===== src/rtl/k12_alu_pkg.sv =====
`default_nettype none
// ============================================================================
// Module   : k12_alu_pkg
// Brief    : Shared opcodes, condition codes, flag indices and cc evaluator
//            for the sequential k12 ALU.
// Revision : 1.0 - initial release
// ============================================================================
package k12_alu_pkg;

    // Opcodes
    localparam logic [3:0] OP_ADD   = 4'd0;
    localparam logic [3:0] OP_ADC   = 4'd1;
    localparam logic [3:0] OP_SUB   = 4'd2;
    localparam logic [3:0] OP_SBB   = 4'd3;
    localparam logic [3:0] OP_AND   = 4'd4;
    localparam logic [3:0] OP_OR    = 4'd5;
    localparam logic [3:0] OP_XOR   = 4'd6;
    localparam logic [3:0] OP_NOT   = 4'd7;
    localparam logic [3:0] OP_SHL   = 4'd8;
    localparam logic [3:0] OP_SHR   = 4'd9;
    localparam logic [3:0] OP_SAR   = 4'd10;
    localparam logic [3:0] OP_ROL   = 4'd11;
    localparam logic [3:0] OP_CMP   = 4'd12;
    localparam logic [3:0] OP_PASSB = 4'd13;

    // Condition codes
    localparam logic [2:0] CC_AL = 3'd0;
    localparam logic [2:0] CC_EQ = 3'd1;
    localparam logic [2:0] CC_NE = 3'd2;
    localparam logic [2:0] CC_CS = 3'd3;
    localparam logic [2:0] CC_CC = 3'd4;
    localparam logic [2:0] CC_MI = 3'd5;
    localparam logic [2:0] CC_VS = 3'd6;
    localparam logic [2:0] CC_LT = 3'd7;

    // Flag bit positions within {N,Z,C,V}
    localparam int F_N = 3;
    localparam int F_Z = 2;
    localparam int F_C = 1;
    localparam int F_V = 0;

    // Evaluate a condition select against a flag vector
    function automatic logic eval_cc(input logic [2:0] sel, input logic [3:0] f);
        logic r;
        case (sel)
            CC_AL:   r = 1'b1;
            CC_EQ:   r = f[F_Z];
            CC_NE:   r = ~f[F_Z];
            CC_CS:   r = f[F_C];
            CC_CC:   r = ~f[F_C];
            CC_MI:   r = f[F_N];
            CC_VS:   r = f[F_V];
            default: r = f[F_N] ^ f[F_V];
        endcase
        return r;
    endfunction

endpackage
`default_nettype wire


===== src/rtl/k12_alu_core.sv =====
`default_nettype none
// ============================================================================
// Module   : k12_alu_core
// Brief    : Combinational single-cycle datapath: add/sub/logic with flag
//            generation. Shift opcodes produce the amount-zero result
//            (res = a, C kept); multi-bit shifts are iterated by the top.
// Revision : 1.0 - initial release
// ============================================================================
module k12_alu_core
    import k12_alu_pkg::*;
#(
    parameter int WIDTH = 8
) (
    input  logic [WIDTH-1:0] a_i,
    input  logic [WIDTH-1:0] b_i,
    input  logic [3:0]       op_i,
    input  logic [3:0]       flags_i,
    output logic [WIDTH-1:0] res_o,
    output logic [3:0]       flags_o
);

    localparam int MSB = WIDTH - 1;

    logic             w_cin_add;
    logic             w_cin_sub;
    logic [WIDTH:0]   w_sum;
    logic [WIDTH:0]   w_diff;
    logic             w_v_add;
    logic             w_v_sub;

    assign w_cin_add = (op_i == OP_ADC) & flags_i[F_C];
    assign w_cin_sub = (op_i == OP_SBB) & flags_i[F_C];

    // Extra top bit carries the carry-out on add and the borrow on sub
    assign w_sum  = {1'b0, a_i} + {1'b0, b_i} + {{WIDTH{1'b0}}, w_cin_add};
    assign w_diff = {1'b0, a_i} - {1'b0, b_i} - {{WIDTH{1'b0}}, w_cin_sub};

    assign w_v_add = (a_i[MSB] == b_i[MSB]) && (w_sum[MSB]  != a_i[MSB]);
    assign w_v_sub = (a_i[MSB] != b_i[MSB]) && (w_diff[MSB] != a_i[MSB]);

    logic [WIDTH-1:0] w_res;
    logic [WIDTH-1:0] w_nz_src;
    logic             w_nz_en;
    logic             w_c;
    logic             w_v;

    // Result select and per-op flag update rules
    always_comb begin
        w_res   = '0;
        w_nz_en = 1'b1;
        w_c     = flags_i[F_C];
        w_v     = 1'b0;
        case (op_i)
            OP_ADD, OP_ADC: begin
                w_res = w_sum[MSB:0];
                w_c   = w_sum[WIDTH];
                w_v   = w_v_add;
            end
            OP_SUB, OP_SBB: begin
                w_res = w_diff[MSB:0];
                w_c   = w_diff[WIDTH];
                w_v   = w_v_sub;
            end
            OP_CMP: begin
                w_res = a_i;
                w_c   = w_diff[WIDTH];
                w_v   = w_v_sub;
            end
            OP_AND: w_res = a_i & b_i;
            OP_OR:  w_res = a_i | b_i;
            OP_XOR: w_res = a_i ^ b_i;
            OP_NOT: w_res = ~a_i;
            OP_SHL, OP_SHR, OP_SAR, OP_ROL: w_res = a_i;
            OP_PASSB: begin
                w_res = b_i;
                w_v   = flags_i[F_V];
            end
            default: begin
                w_res   = '0;
                w_nz_en = 1'b0;
                w_v     = flags_i[F_V];
            end
        endcase
        // CMP reports N/Z of the difference while passing a through
        w_nz_src = (op_i == OP_CMP) ? w_diff[MSB:0] : w_res;
        res_o    = w_res;
        flags_o  = {w_nz_en ? w_nz_src[MSB]      : flags_i[F_N],
                    w_nz_en ? (w_nz_src == '0)   : flags_i[F_Z],
                    w_c,
                    w_v};
    end

endmodule
`default_nettype wire


===== src/rtl/k12_alu_seq.sv =====
`default_nettype none
// ============================================================================
// Module   : k12_alu_seq
// Brief    : Handshaked k12 ALU with persistent NZCV register, one-bit-per-
//            cycle iterative shifter and condition evaluation.
// Revision : 1.0 - initial release
// ============================================================================
module k12_alu_seq
    import k12_alu_pkg::*;
#(
    parameter int WIDTH = 8
) (
    input  logic             clk,
    input  logic             rst,
    input  logic             in_valid,
    output logic             in_ready,
    input  logic [WIDTH-1:0] a,
    input  logic [WIDTH-1:0] b,
    input  logic [3:0]       op,
    input  logic [2:0]       cc,
    output logic             out_valid,
    input  logic             out_ready,
    output logic [WIDTH-1:0] res,
    output logic [3:0]       flags,
    output logic             cond
);

    localparam int SHW = $clog2(WIDTH);
    localparam int MSB = WIDTH - 1;

    typedef enum logic [1:0] {
        S_IDLE  = 2'd0,
        S_SHIFT = 2'd1,
        S_DONE  = 2'd2
    } state_t;

    state_t           state_q;
    logic [WIDTH-1:0] res_q;
    logic [WIDTH-1:0] sh_q;
    logic [3:0]       flags_q;
    logic             cond_q;
    logic             valid_q;
    logic [2:0]       cc_q;
    logic [1:0]       shop_q;
    logic [SHW-1:0]   cnt_q;

    logic             w_accept;
    logic             w_is_shift;
    logic [SHW-1:0]   w_amt;
    logic [WIDTH-1:0] w_core_res;
    logic [3:0]       w_core_flags;
    logic [WIDTH-1:0] w_step;
    logic             w_step_c;
    logic [3:0]       w_sh_flags;

    assign in_ready   = (state_q == S_IDLE) || ((state_q == S_DONE) && out_ready);
    assign w_accept   = in_valid && in_ready;
    assign w_amt      = b[SHW-1:0];
    assign w_is_shift = (op[3:2] == 2'b10);

    k12_alu_core #(.WIDTH(WIDTH)) u_core (
        .a_i     (a),
        .b_i     (b),
        .op_i    (op),
        .flags_i (flags_q),
        .res_o   (w_core_res),
        .flags_o (w_core_flags)
    );

    // One bit of the iterative shift; shop_q is op[1:0] of SHL/SHR/SAR/ROL
    always_comb begin
        w_step   = sh_q;
        w_step_c = 1'b0;
        case (shop_q)
            2'd0: begin w_step = {sh_q[MSB-1:0], 1'b0};     w_step_c = sh_q[MSB]; end
            2'd1: begin w_step = {1'b0, sh_q[MSB:1]};       w_step_c = sh_q[0];   end
            2'd2: begin w_step = {sh_q[MSB], sh_q[MSB:1]};  w_step_c = sh_q[0];   end
            default: begin w_step = {sh_q[MSB-1:0], sh_q[MSB]}; w_step_c = sh_q[MSB]; end
        endcase
        w_sh_flags = {w_step[MSB], (w_step == '0), w_step_c, 1'b0};
    end

    // FSM, shifter state and committed result/flags/cond registers
    always_ff @(posedge clk) begin
        if (rst) begin
            state_q <= S_IDLE;
            res_q   <= '0;
            sh_q    <= '0;
            flags_q <= '0;
            cond_q  <= 1'b0;
            valid_q <= 1'b0;
            cc_q    <= '0;
            shop_q  <= '0;
            cnt_q   <= '0;
        end else if (w_accept) begin
            if (w_is_shift && (w_amt != '0)) begin
                sh_q    <= a;
                cnt_q   <= w_amt;
                shop_q  <= op[1:0];
                cc_q    <= cc;
                valid_q <= 1'b0;
                state_q <= S_SHIFT;
            end else begin
                res_q   <= w_core_res;
                flags_q <= w_core_flags;
                cond_q  <= eval_cc(cc, w_core_flags);
                valid_q <= 1'b1;
                state_q <= S_DONE;
            end
        end else begin
            case (state_q)
                S_SHIFT: begin
                    sh_q  <= w_step;
                    cnt_q <= cnt_q - SHW'(1);
                    if (cnt_q == SHW'(1)) begin
                        res_q   <= w_step;
                        flags_q <= w_sh_flags;
                        cond_q  <= eval_cc(cc_q, w_sh_flags);
                        valid_q <= 1'b1;
                        state_q <= S_DONE;
                    end
                end
                S_DONE: begin
                    if (out_ready) begin
                        valid_q <= 1'b0;
                        state_q <= S_IDLE;
                    end
                end
                default: ;
            endcase
        end
    end

    assign out_valid = valid_q;
    assign res       = res_q;
    assign flags     = flags_q;
    assign cond      = cond_q;

endmodule
`default_nettype wire

===== config.mk =====
export PLATFORM = asap7
export DESIGN_NAME = k12_alu_seq
export DESIGN_NICKNAME = d
export VERILOG_FILES = /design/src/rtl/k12_alu_pkg.sv /design/src/rtl/k12_alu_core.sv /design/src/rtl/k12_alu_seq.sv
export SDC_FILE = /design/constraint.sdc
export NUM_CORES = 1
export LEC_CHECK = 0
export ABC_AREA = 1
export BUFFER_PORTS_ARGS = -buffer_cell BUFx2_ASAP7_75t_R
export CORE_ASPECT_RATIO = 0.8
export CORE_UTILIZATION = 65
export CORNER = BC
export CTS_BUF_LIST = BUFx4_ASAP7_75t_R BUFx8_ASAP7_75t_R
export CTS_CLUSTER_DIAMETER = 30
export DETAILED_ROUTE_END_ITERATION = 8
export PLACE_DENSITY = 0.9
export SETUP_SLACK_MARGIN = 30.0
export SYNTH_ARGS = -nofsm -noshare
export SYNTH_HDL_FRONTEND = slang
export SYNTH_HIERARCHICAL = 1
export SYNTH_MINIMUM_KEEP_SIZE = 0
export SYNTH_SLANG_ARGS = --single-unit

===== constraint.sdc =====
# times in ps, capacitances in fF
create_clock -name clk -period 931 [get_ports clk]
set_clock_uncertainty 5 [all_clocks]
set_input_delay 232.75 -clock clk [delete_from_list [all_inputs] [get_ports clk]]
set_output_delay 232.75 -clock clk [all_outputs]
set_load 1 [all_outputs]

==> results of run 1 <==
==> flip-flops by register name (all words and copies together) (netlist names) <==
name	cells
cond	1
flags	4
state_q	1
cc_q	3
shop_q	2
res	8
out_valid	1
cnt_q	3
sh_q	8
==> power groups by stage <==
stage | combinational, µW | clock, µW | sequential (µW)
after floorplan | 89.1 | 0 | 61.5
after global placement | 98.1 | 0 | 62.4
after detailed placement | 99.3 | 0 | 62.5
after CTS | 99.6 | 37.5 | 60.9
after global routing | 104 | 39.0 | 61.1
final | 100 | 37.7 | 60.8
==> cells by family after synthesis <==
kind of cell    after synthesis  share of synthesized area
fa+ha+maj                     6                     0.0199
compound gates              153                      0.291
xor+xnor                     21                     0.0584
buf+inv                     108                      0.111
simple gates                225                      0.364
flops                        31                      0.156
==> worst reg2reg max path, stage delays in order, from the launching register on <==
cell and delay (ps):
DFFHQNx1 42, INVx1 16, AND2x2 21, AND3x1 22
FAx1 15, INVx1 13, FAx1 22, AOI21x1 19
OAI21x1 18, AOI21x1 18, NAND2x1 13, NAND3x1 16
NAND2x1 13, FAx1 48, INVx1 17, AND3x1 21
AOI221x1 10, AND2x2 19, INVx1 7, NOR2x1 11
AOI21x1 13, OR2x2 18, AND2x2 15, XOR2x2 23
AO221x1 22, AOI21x1 9, AOI21x1 10
==> placed cells by master, fill, tap and decap left out, types with 7 or more instances in the layout <==
cell / count
AND2x2: 17
AND3x1: 15
AO21x1: 42
AOI21x1: 24
BUFx2: 41
DFFHQNx1: 31
INVx1: 75
NAND2x1: 108
NOR2x1: 49
NOR2x2: 7
OA211x2: 13
OA21x2: 35
OAI21x1: 27
OR2x2: 7
XNOR2x2: 10
XOR2x2: 10
==> per-stage QoR <==
step                      power (µW)  worst slack, ps
after floorplan                  151              269
after global placement           161              235
after detailed placement         162              224
after CTS                        198              272
after global routing             204              250
final                            199              265
==> area by class of cell <==
| class | count | area (µm²) |
|---|---|---|
| flip-flops and latches | 31 | 9.04 |
| repair buffers | 41 | 2.99 |
| multi-input cells | 405 | 42.4 |
| well taps | 60 | 1.75 |
| fillers | 448 | 24.0 |
| inverters | 83 | 3.79 |
| clock buffers | 6 | 0.685 |
| clock inverters | 2 | 0.131 |
==> metal layers <==
layer / up-vias / part of all wire
M7: - / 0
M6: 0 / 0
M5: 0 / 0.018
M4: 25 / 0.15
M3: 330 / 0.47
M2: 2344 / 0.37
M1: 1776 / -
==> final timing paths <==
check / from / endpoint / slack, ps
max reg2reg: flags[1] / cond / 428
max: op[3] / cond / 265
min: cnt_q[2] / cnt_q[2] / 35
min reg2reg: cnt_q[2] / cnt_q[2] / 35
==> impl_metrics.json, run 1 <==
{
  "cp_max_fo": 8,
  "worst-path-stages": 26,
  "clockRootBuffer": "BUFx4",
  "grt_pass1_wl_um": 1880,
  "finalSetupTns_ps": 0,
  "comb_power_share": 0.504,
  "synth.distinct_cells": 38,
  "grtUsageTotal": 0.108,
  "period_needed_ps": 666,
  "ys.flop_type": "DFFHQNx1",
  "row_count": 30,
  "worst-path-buf-inv": 4,
  "cts_hold_buf": 0,
  "initial_core_util": 0.682,
  "switching_power_uw": 81.1,
  "die_h_um": 10.4,
  "slowest_stage": "FAx1",
  "max_freq_ghz": 1.50,
  "synth_top_area_cell": "NAND2x1",
  "slew_viol_final": 0,
  "postCtsSetupBuffers": 0,
  "use_m4": 0.0382,
  "p_clk_frac": 0.190,
  "reg2regPathDepth": 26,
  "die_x_um": 12.6,
  "syn_nets": 576,
  "placed_cells": 620,
  "outcome": "completed",
  "drt_iter0_drc": 56,
  "post_dp_cell_area_um2": 60.0,
  "hold_slack_ps": 35.1,
  "dr.pass1.iters": 4,
  "cts_tree": "built",
  "cp.arrival_ps": 694,
  "wl_m2_um": 429,
  "power_frac_seq": 0.306,
  "power.density_nw_per_um2": 3270,
  "routed_wl_um": 1160,
  "grt_use_m2": 0.265,
  "clkLatencyLatePin_ps": 41,
  "ys_top_cells_by_count": "108 x NAND2x1, 75 x INVx1, 49 x NOR2x1",
  "cts_buffer_depth": 2,
  "dr_wl_m4_um": 169,
  "cts.clk_slew.worst_paths_ps": 16,
  "synth_area_per_cell_um2": 0.106,
  "post-route-util": 0.717,
  "cts_buffers": 5,
  "fin_area_um2": 60.8,
  "crit_top_cell": "AOI21x1",
  "grt_start_max_net_pins": 35,
  "globalRoute.busiestLayer": "M2",
  "io_pins": 42,
  "synth_warnings": 33,
  "async_reset_ff_frac": 0,
  "hold_viol_final": 0,
  "p_int_uw": 118,
  "wl_per_cell_um": 1.85,
  "hold_class": "reg -> reg",
  "coreArea_um2": 84.9,
  "leakage_uw": 0.0395,
  "synthCells": 544,
  "rsz0062_at_grt": "false",
  "start_kind": "primary input",
  "yosysSeqAreaShare": 0.156,
  "m3_usage": 0.206,
  "cts_sinks": 31,
  "stdcell_count": 628,
  "synth_area_um2": 57.9,
  "synth_seq_cells": 31,
  "crit_path_end_kind": "flop",
  "worst_pin_slew_ps": 119,
  "critPathMaxStageDelay_ps": 48,
  "setup_viol": 0,
  "portBuffers": 41,
  "hpwl_um": 966,
  "drive_above_1_share": 0.294,
  "gp_congestion": 0.607,
  "critPathRequiredTime_ps": 959,
  "diodes": 0,
  "relSlewSlack": 0.628,
  "htree_num_levels": 2,
  "grt_overflow": 0,
  "dieArea_um2": 131,
  "syn2layout_area_growth_pct": 5.03,
  "crit_family": "simple AND/OR/NAND/NOR gates",
  "synth_most_common_cell": "NAND2x1",
  "ant_nets": 0,
  "post-route-period-util": 0.716,
  "netlist.area_leader.share": 0.163,
  "worstSetupPathType": "in -> reg",
  "switching_share": 0.408,
  "cts_resized": 0,
  "grt_pass1_vias": 4046,
  "maxCapViolCount": 0,
  "fin_nets": 599,
  "drc": 0,
  "hold_path_depth": 1,
  "synth.area.top_cells": "NAND2x1 16%, DFFHQNx1 16%, NOR2x1 7.4%",
  "wl_m3_um": 542,
  "via_per_inst": 7.13,
  "num_vias": 4475,
  "ir_drop_uv": 1470
}
No activity file was read; power rests on OpenSTA's default activity.
==> inputs of run 2 (changes only) <==
--- a/config.mk
+++ b/config.mk
@@ -8,12 +8,12 @@
 export ABC_AREA = 1
 export BUFFER_PORTS_ARGS = -buffer_cell BUFx2_ASAP7_75t_R
 export CORE_ASPECT_RATIO = 0.8
-export CORE_UTILIZATION = 65
+export CORE_UTILIZATION = 56
 export CORNER = BC
 export CTS_BUF_LIST = BUFx4_ASAP7_75t_R BUFx8_ASAP7_75t_R
 export CTS_CLUSTER_DIAMETER = 30
 export DETAILED_ROUTE_END_ITERATION = 8
-export PLACE_DENSITY = 0.9
+export PLACE_DENSITY = 0.83
 export SETUP_SLACK_MARGIN = 30.0
 export SYNTH_ARGS = -nofsm -noshare
 export SYNTH_HDL_FRONTEND = slang
==> constraint.sdc (replaced) <==
# times in ps, capacitances in fF
create_clock -name clk -period 595 [get_ports clk]
set_clock_uncertainty 5 [all_clocks]
set_input_delay 148.75 -clock clk [delete_from_list [all_inputs] [get_ports clk]]
set_output_delay 148.75 -clock clk [all_outputs]
set_load 1 [all_outputs]
==> run 2 against run 1 <==
  * Global-route usage decreased by 0.16 points
  * Utilization decreased by 11 points
  * Total power increased by 55%
  * Critical endpoint unchanged
==> impl_metrics.json, run 2 (same netlist as run 1, synthesis figures left out) <==
{
  "drt_iter0_drc": 90,
  "maxCapViolCount": 0,
  "slew_viol_final": 0,
  "cts_sinks": 31,
  "dieArea_um2": 148,
  "grt_overflow": 0,
  "crit_top_cell": "AOI21x1",
  "layout_commonest_cell": "NAND2x1",
  "hpwl_um": 1050,
  "multi_input_area_um2": 42.4,
  "htree_num_levels": 2,
  "syn2layout_area_growth_pct": 6.17,
  "portBuffers": 41,
  "coreArea_um2": 101,
  "hold_class": "reg -> reg",
  "start_kind": "primary input",
  "critPathRequiredTime_ps": 623,
  "critPathMaxStageDelay_ps": 32,
  "setup_viol": 0,
  "ant_nets": 0,
  "hold_viol_final": 0,
  "gp_congestion": 0.599,
  "max_freq_ghz": 1.83,
  "worst-path-buf-inv": 5,
  "cts_buffer_depth": 2,
  "rsz0062_at_grt": "false",
  "dr.pass1.iters": 4,
  "clkLatencyLatePin_ps": 42,
  "row_count": 33,
  "drc": 0,
  "die_x_um": 13.4,
  "io_pins": 42,
  "ir_drop_uv": 1160,
  "grt_start_max_net_pins": 35,
  "slowest_stage": "FAx1",
  "cp.arrival_ps": 575,
  "fill_cells": 560,
  "post-route-period-util": 0.918,
  "num_vias": 4505,
  "final_cell_mix": "108 x NAND2x1, 75 x INVx1, 49 x NOR2x1",
  "wl_per_cell_um": 1.99,
  "routed_wl_um": 1270,
  "cts_resized": 0,
  "fin_nets": 606,
  "grtUsageTotal": 0.107,
  "power.density_nw_per_um2": 5010,
  "diodes": 0,
  "cp_max_fo": 3,
  "relSlewSlack": 0.590,
  "clockRootBuffer": "BUFx4",
  "cts_buffers": 5,
  "setup_ws_ps": 48.5,
  "die_h_um": 11.1,
  "grt_pass1_wl_um": 2020,
  "hold_slack_ps": 35.5,
  "grt_pass1_vias": 4207,
  "worst_pin_slew_ps": 131,
  "leakage_uw": 0.0398,
  "regArea_um2": 9.04,
  "crit_family": "simple AND/OR/NAND/NOR gates",
  "preCtsSetupSlack_ps": -1.65,
  "cts_tree": "built",
  "initial_core_util": 0.573,
  "via_per_inst": 7.03,
  "worstSetupPathType": "in -> reg",
  "crit_path_end_kind": "flop",
  "drive_above_1_share": 0.303,
  "outcome": "completed",
  "cts.clk_slew.worst_paths_ps": 16,
  "period_needed_ps": 546
}
==> run 2: cell count changes in the layout (fill, tap and decap cells not counted), sizes merged <==
cell,previous run,this run
BUF,47,53
INV,85,86
==> run 2: path summary, 6_finish.rpt <==
path / cells past startpoint / slack, ps / to / start
min: 1 / 36 / cnt_q[2] / cnt_q[2]
min reg2reg: 1 / 36 / cnt_q[2] / cnt_q[2]
max: 27 / 49 / cond / op[0]
max reg2reg: 27 / 110 / cond / flags[1]
==> run 2: what timing repair did <==
item                                    in CTS  in global routing
endpoints found under the hold margin        0                  0
endpoints found under the setup margin       0                  1
hold buffers                                 0                  0
setup buffers                                0                  1
==> run 2: where the power goes <==
group          internal (µW)  switching [µW]  total, µW
clock                   21.7            30.2       51.9
sequential              88.3            6.89       95.2
combinational           69.0            91.7        161
==> run 2: cell type report <==
cell class	instances	area share
Sequential cell	31	0.147
Timing Repair Buffer	48	0.0586
Multi-Input combinational cell	405	0.690
Clock buffer	5	0.00830
Clock inverter	3	0.00285
Tap cell	66	0.0313
Inverter	83	0.0617
==> run 2: metal layers <==
layer	track usage	vias to the layer above	wire (µm)
M7	0	-	0
M6	0	0	0
M5	0.0137	0	17
M4	0.0415	23	186
M3	0.200	318	573
M2	0.263	2375	495
M1	-	1789	-
==> run 2: through the flow <==
step	util	setup TNS [ps]	cells	power, µW	cell area (µm²)
2_1_floorplan	-	0	544	236	57.9
3_3_place_gp	0.601	0	632	254	60.7
3_5_place_dp	0.601	-1.65	632	256	60.7
4_1_cts	0.608	0	640	306	61.4
5_1_grt	0.609	0	641	318	61.5
6_report	0.609	0	641	308	61.5
==> inputs of run 3 (changes only) <==
==> constraint.sdc (replaced) <==
# times in ps, capacitances in fF
create_clock -name clk -period 595 [get_ports clk]
set_clock_uncertainty 5 [all_clocks]
set_input_delay 119 -clock clk [delete_from_list [all_inputs] [get_ports clk]]
set_output_delay 119 -clock clk [all_outputs]
set_load 1 [all_outputs]
==> run 3 against run 2 <==
  * Setup slack gained 13 ps
  * Global-route usage shrank 0.23 points
  * Flip-flop and latch count is the same
  * First-iteration DRC count grew 5.6%
  * Die area is the same
  * Critical path depth shrank 1
  * Largest cell class unchanged
  * Highest routed layer unchanged
==> impl_metrics.json, run 3 (same netlist as run 1, synthesis figures left out) <==
{
  "outcome": "completed",
  "r2r_slack_ps": 106,
  "maxCapViolCount": 0,
  "drt_iter0_drc": 95,
  "die_x_um": 13.4,
  "ir_drop_uv": 1490,
  "syn2layout_area_growth_pct": 6.04,
  "rsz0062_at_grt": "false",
  "htree_num_levels": 2,
  "leakage_uw": 0.0398,
  "r2r-end": "cond",
  "die_h_um": 11.1,
  "cts_buffer_depth": 2,
  "crit_path_end_kind": "flop",
  "cp.arrival_ps": 561,
  "grt_pass1_wl_um": 1960,
  "cts_resized": 0,
  "gp_congestion": 0.592,
  "clkLatencyLatePin_ps": 41,
  "critPathRequiredTime_ps": 623,
  "final_cell_mix": "108 x NAND2x1, 75 x INVx1, 49 x NOR2x1",
  "dr.pass1.iters": 4,
  "hold_viol_final": 0,
  "grt_overflow": 0,
  "hold_slack_ps": 35.4,
  "period_needed_ps": 533,
  "cts_tree": "built",
  "worst_pin_slew_ps": 129,
  "power.density_nw_per_um2": 5220,
  "portBuffers": 41,
  "timing.rr.start": "flags[1]",
  "hold_class": "reg -> reg",
  "start_kind": "primary input",
  "grt_start_max_net_pins": 35,
  "cts.clk_slew.worst_paths_ps": 14,
  "fill_cells": 556,
  "dieArea_um2": 148,
  "relSlewSlack": 0.597,
  "cts_hold_buf": 0,
  "via_per_inst": 7.13,
  "coreArea_um2": 101,
  "grtUsageTotal": 0.104,
  "reg2regPathDepth": 26,
  "layout_commonest_cell": "NAND2x1",
  "cts_buffers": 5,
  "cp-endpoint": "cond",
  "ant_nets": 0,
  "setup_viol": 0,
  "worstSetupPathType": "in -> reg",
  "routed_wl_um": 1230,
  "diodes": 0,
  "clockRootBuffer": "BUFx4",
  "num_vias": 4541,
  "cp_max_fo": 6,
  "drc": 0,
  "cts_sinks": 31,
  "max_freq_ghz": 1.88,
  "slew_viol_final": 0,
  "io_pins": 42,
  "finalSetupTns_ps": 0,
  "wl_per_cell_um": 1.93,
  "min_from": "cnt_q[2]",
  "fin_nets": 602,
  "startpoint": "op[0]",
  "row_count": 33,
  "grt_pass1_vias": 4090,
  "post-route-period-util": 0.896,
  "hpwl_um": 1020,
  "drive_above_1_share": 0.298,
  "initial_core_util": 0.573,
  "postCtsSetupBuffers": 0
}
==> run 3: cell count changes in the layout (fill, tap and decap cells not counted) <==
cell / before / now
BUFx8: 0 / 2
INVx2: 8 / 5
BUFx4: 5 / 6
BUFx3: 7 / 3
==> run 3: through the flow <==
step / worst slack [ps] / cell area, µm² / cells / util / power [µW]
global route: 51.0 / 61.4 / 637 / 0.608 / 331
floorplan: 46.8 / 57.9 / 544 / - / 236
global placement: 30.9 / 60.4 / 629 / 0.598 / 253
CTS: 67.4 / 61.4 / 637 / 0.608 / 320
detailed placement: 19.7 / 60.4 / 629 / 0.598 / 255
finish: 62.0 / 61.4 / 637 / 0.608 / 321
==> run 3: layout make-up <==
class                      instances  area (µm²)  area share
multi-input combinational        405        42.4       0.691
timing repair buffer              44        3.25      0.0529
tap                               66        1.92      0.0313
clock buffer                       8       0.962      0.0157
sequential                        31        9.04       0.147
inverter                          83        3.79      0.0617
==> run 3: report_power, final <==
| part | internal, µW | total [µW] | leakage (µW) | switching, µW |
|---|---|---|---|---|
| clock network | 39.0 | 67.1 | 0.000761 | 28.1 |
| logic | 67.4 | 158 | 0.0340 | 90.8 |
| registers | 88.4 | 95.3 | 0.00504 | 6.94 |
==> run 3: how the worst min path moves through the flow <==
stage,to,depth (start not counted)
2_1_floorplan,cnt_q[2],1
3_3_place_gp,cnt_q[2],1
3_5_place_dp,cnt_q[2],1
4_1_cts,cnt_q[2],1
5_1_grt,cnt_q[2],1
6_report,cnt_q[2],1
==> run 3: layer usage <==
| layer | global-route usage | wire, µm | vias up |
|---|---|---|---|
| M7 | 0 | 0 | - |
| M6 | 0 | 0 | 0 |
| M5 | 0.0188 | 23 | 0 |
| M4 | 0.0337 | 197 | 26 |
| M3 | 0.191 | 543 | 354 |
| M2 | 0.264 | 464 | 2378 |
| M1 | - | - | 1783 |
==> run 3: worst max-delay path, stage by stage <==
cell and delay, ps:
BUFx2 20, AND2x2 21, AND3x1 22, FAx1 14, INVx1 13, FAx1 23
AOI21x1 19, OAI21x1 12, AOI21x1 15, NAND2x1 12, NAND3x1 15, NAND2x1 13
FAx1 47, INVx1 16, AND3x1 21, AOI221x1 10, AND2x2 18, INVx1 7
NOR2x1 11, AOI21x1 13, OR2x2 18, AND2x2 15, XOR2x2 23, AO221x1 21
AOI21x1 9, AOI21x1 10
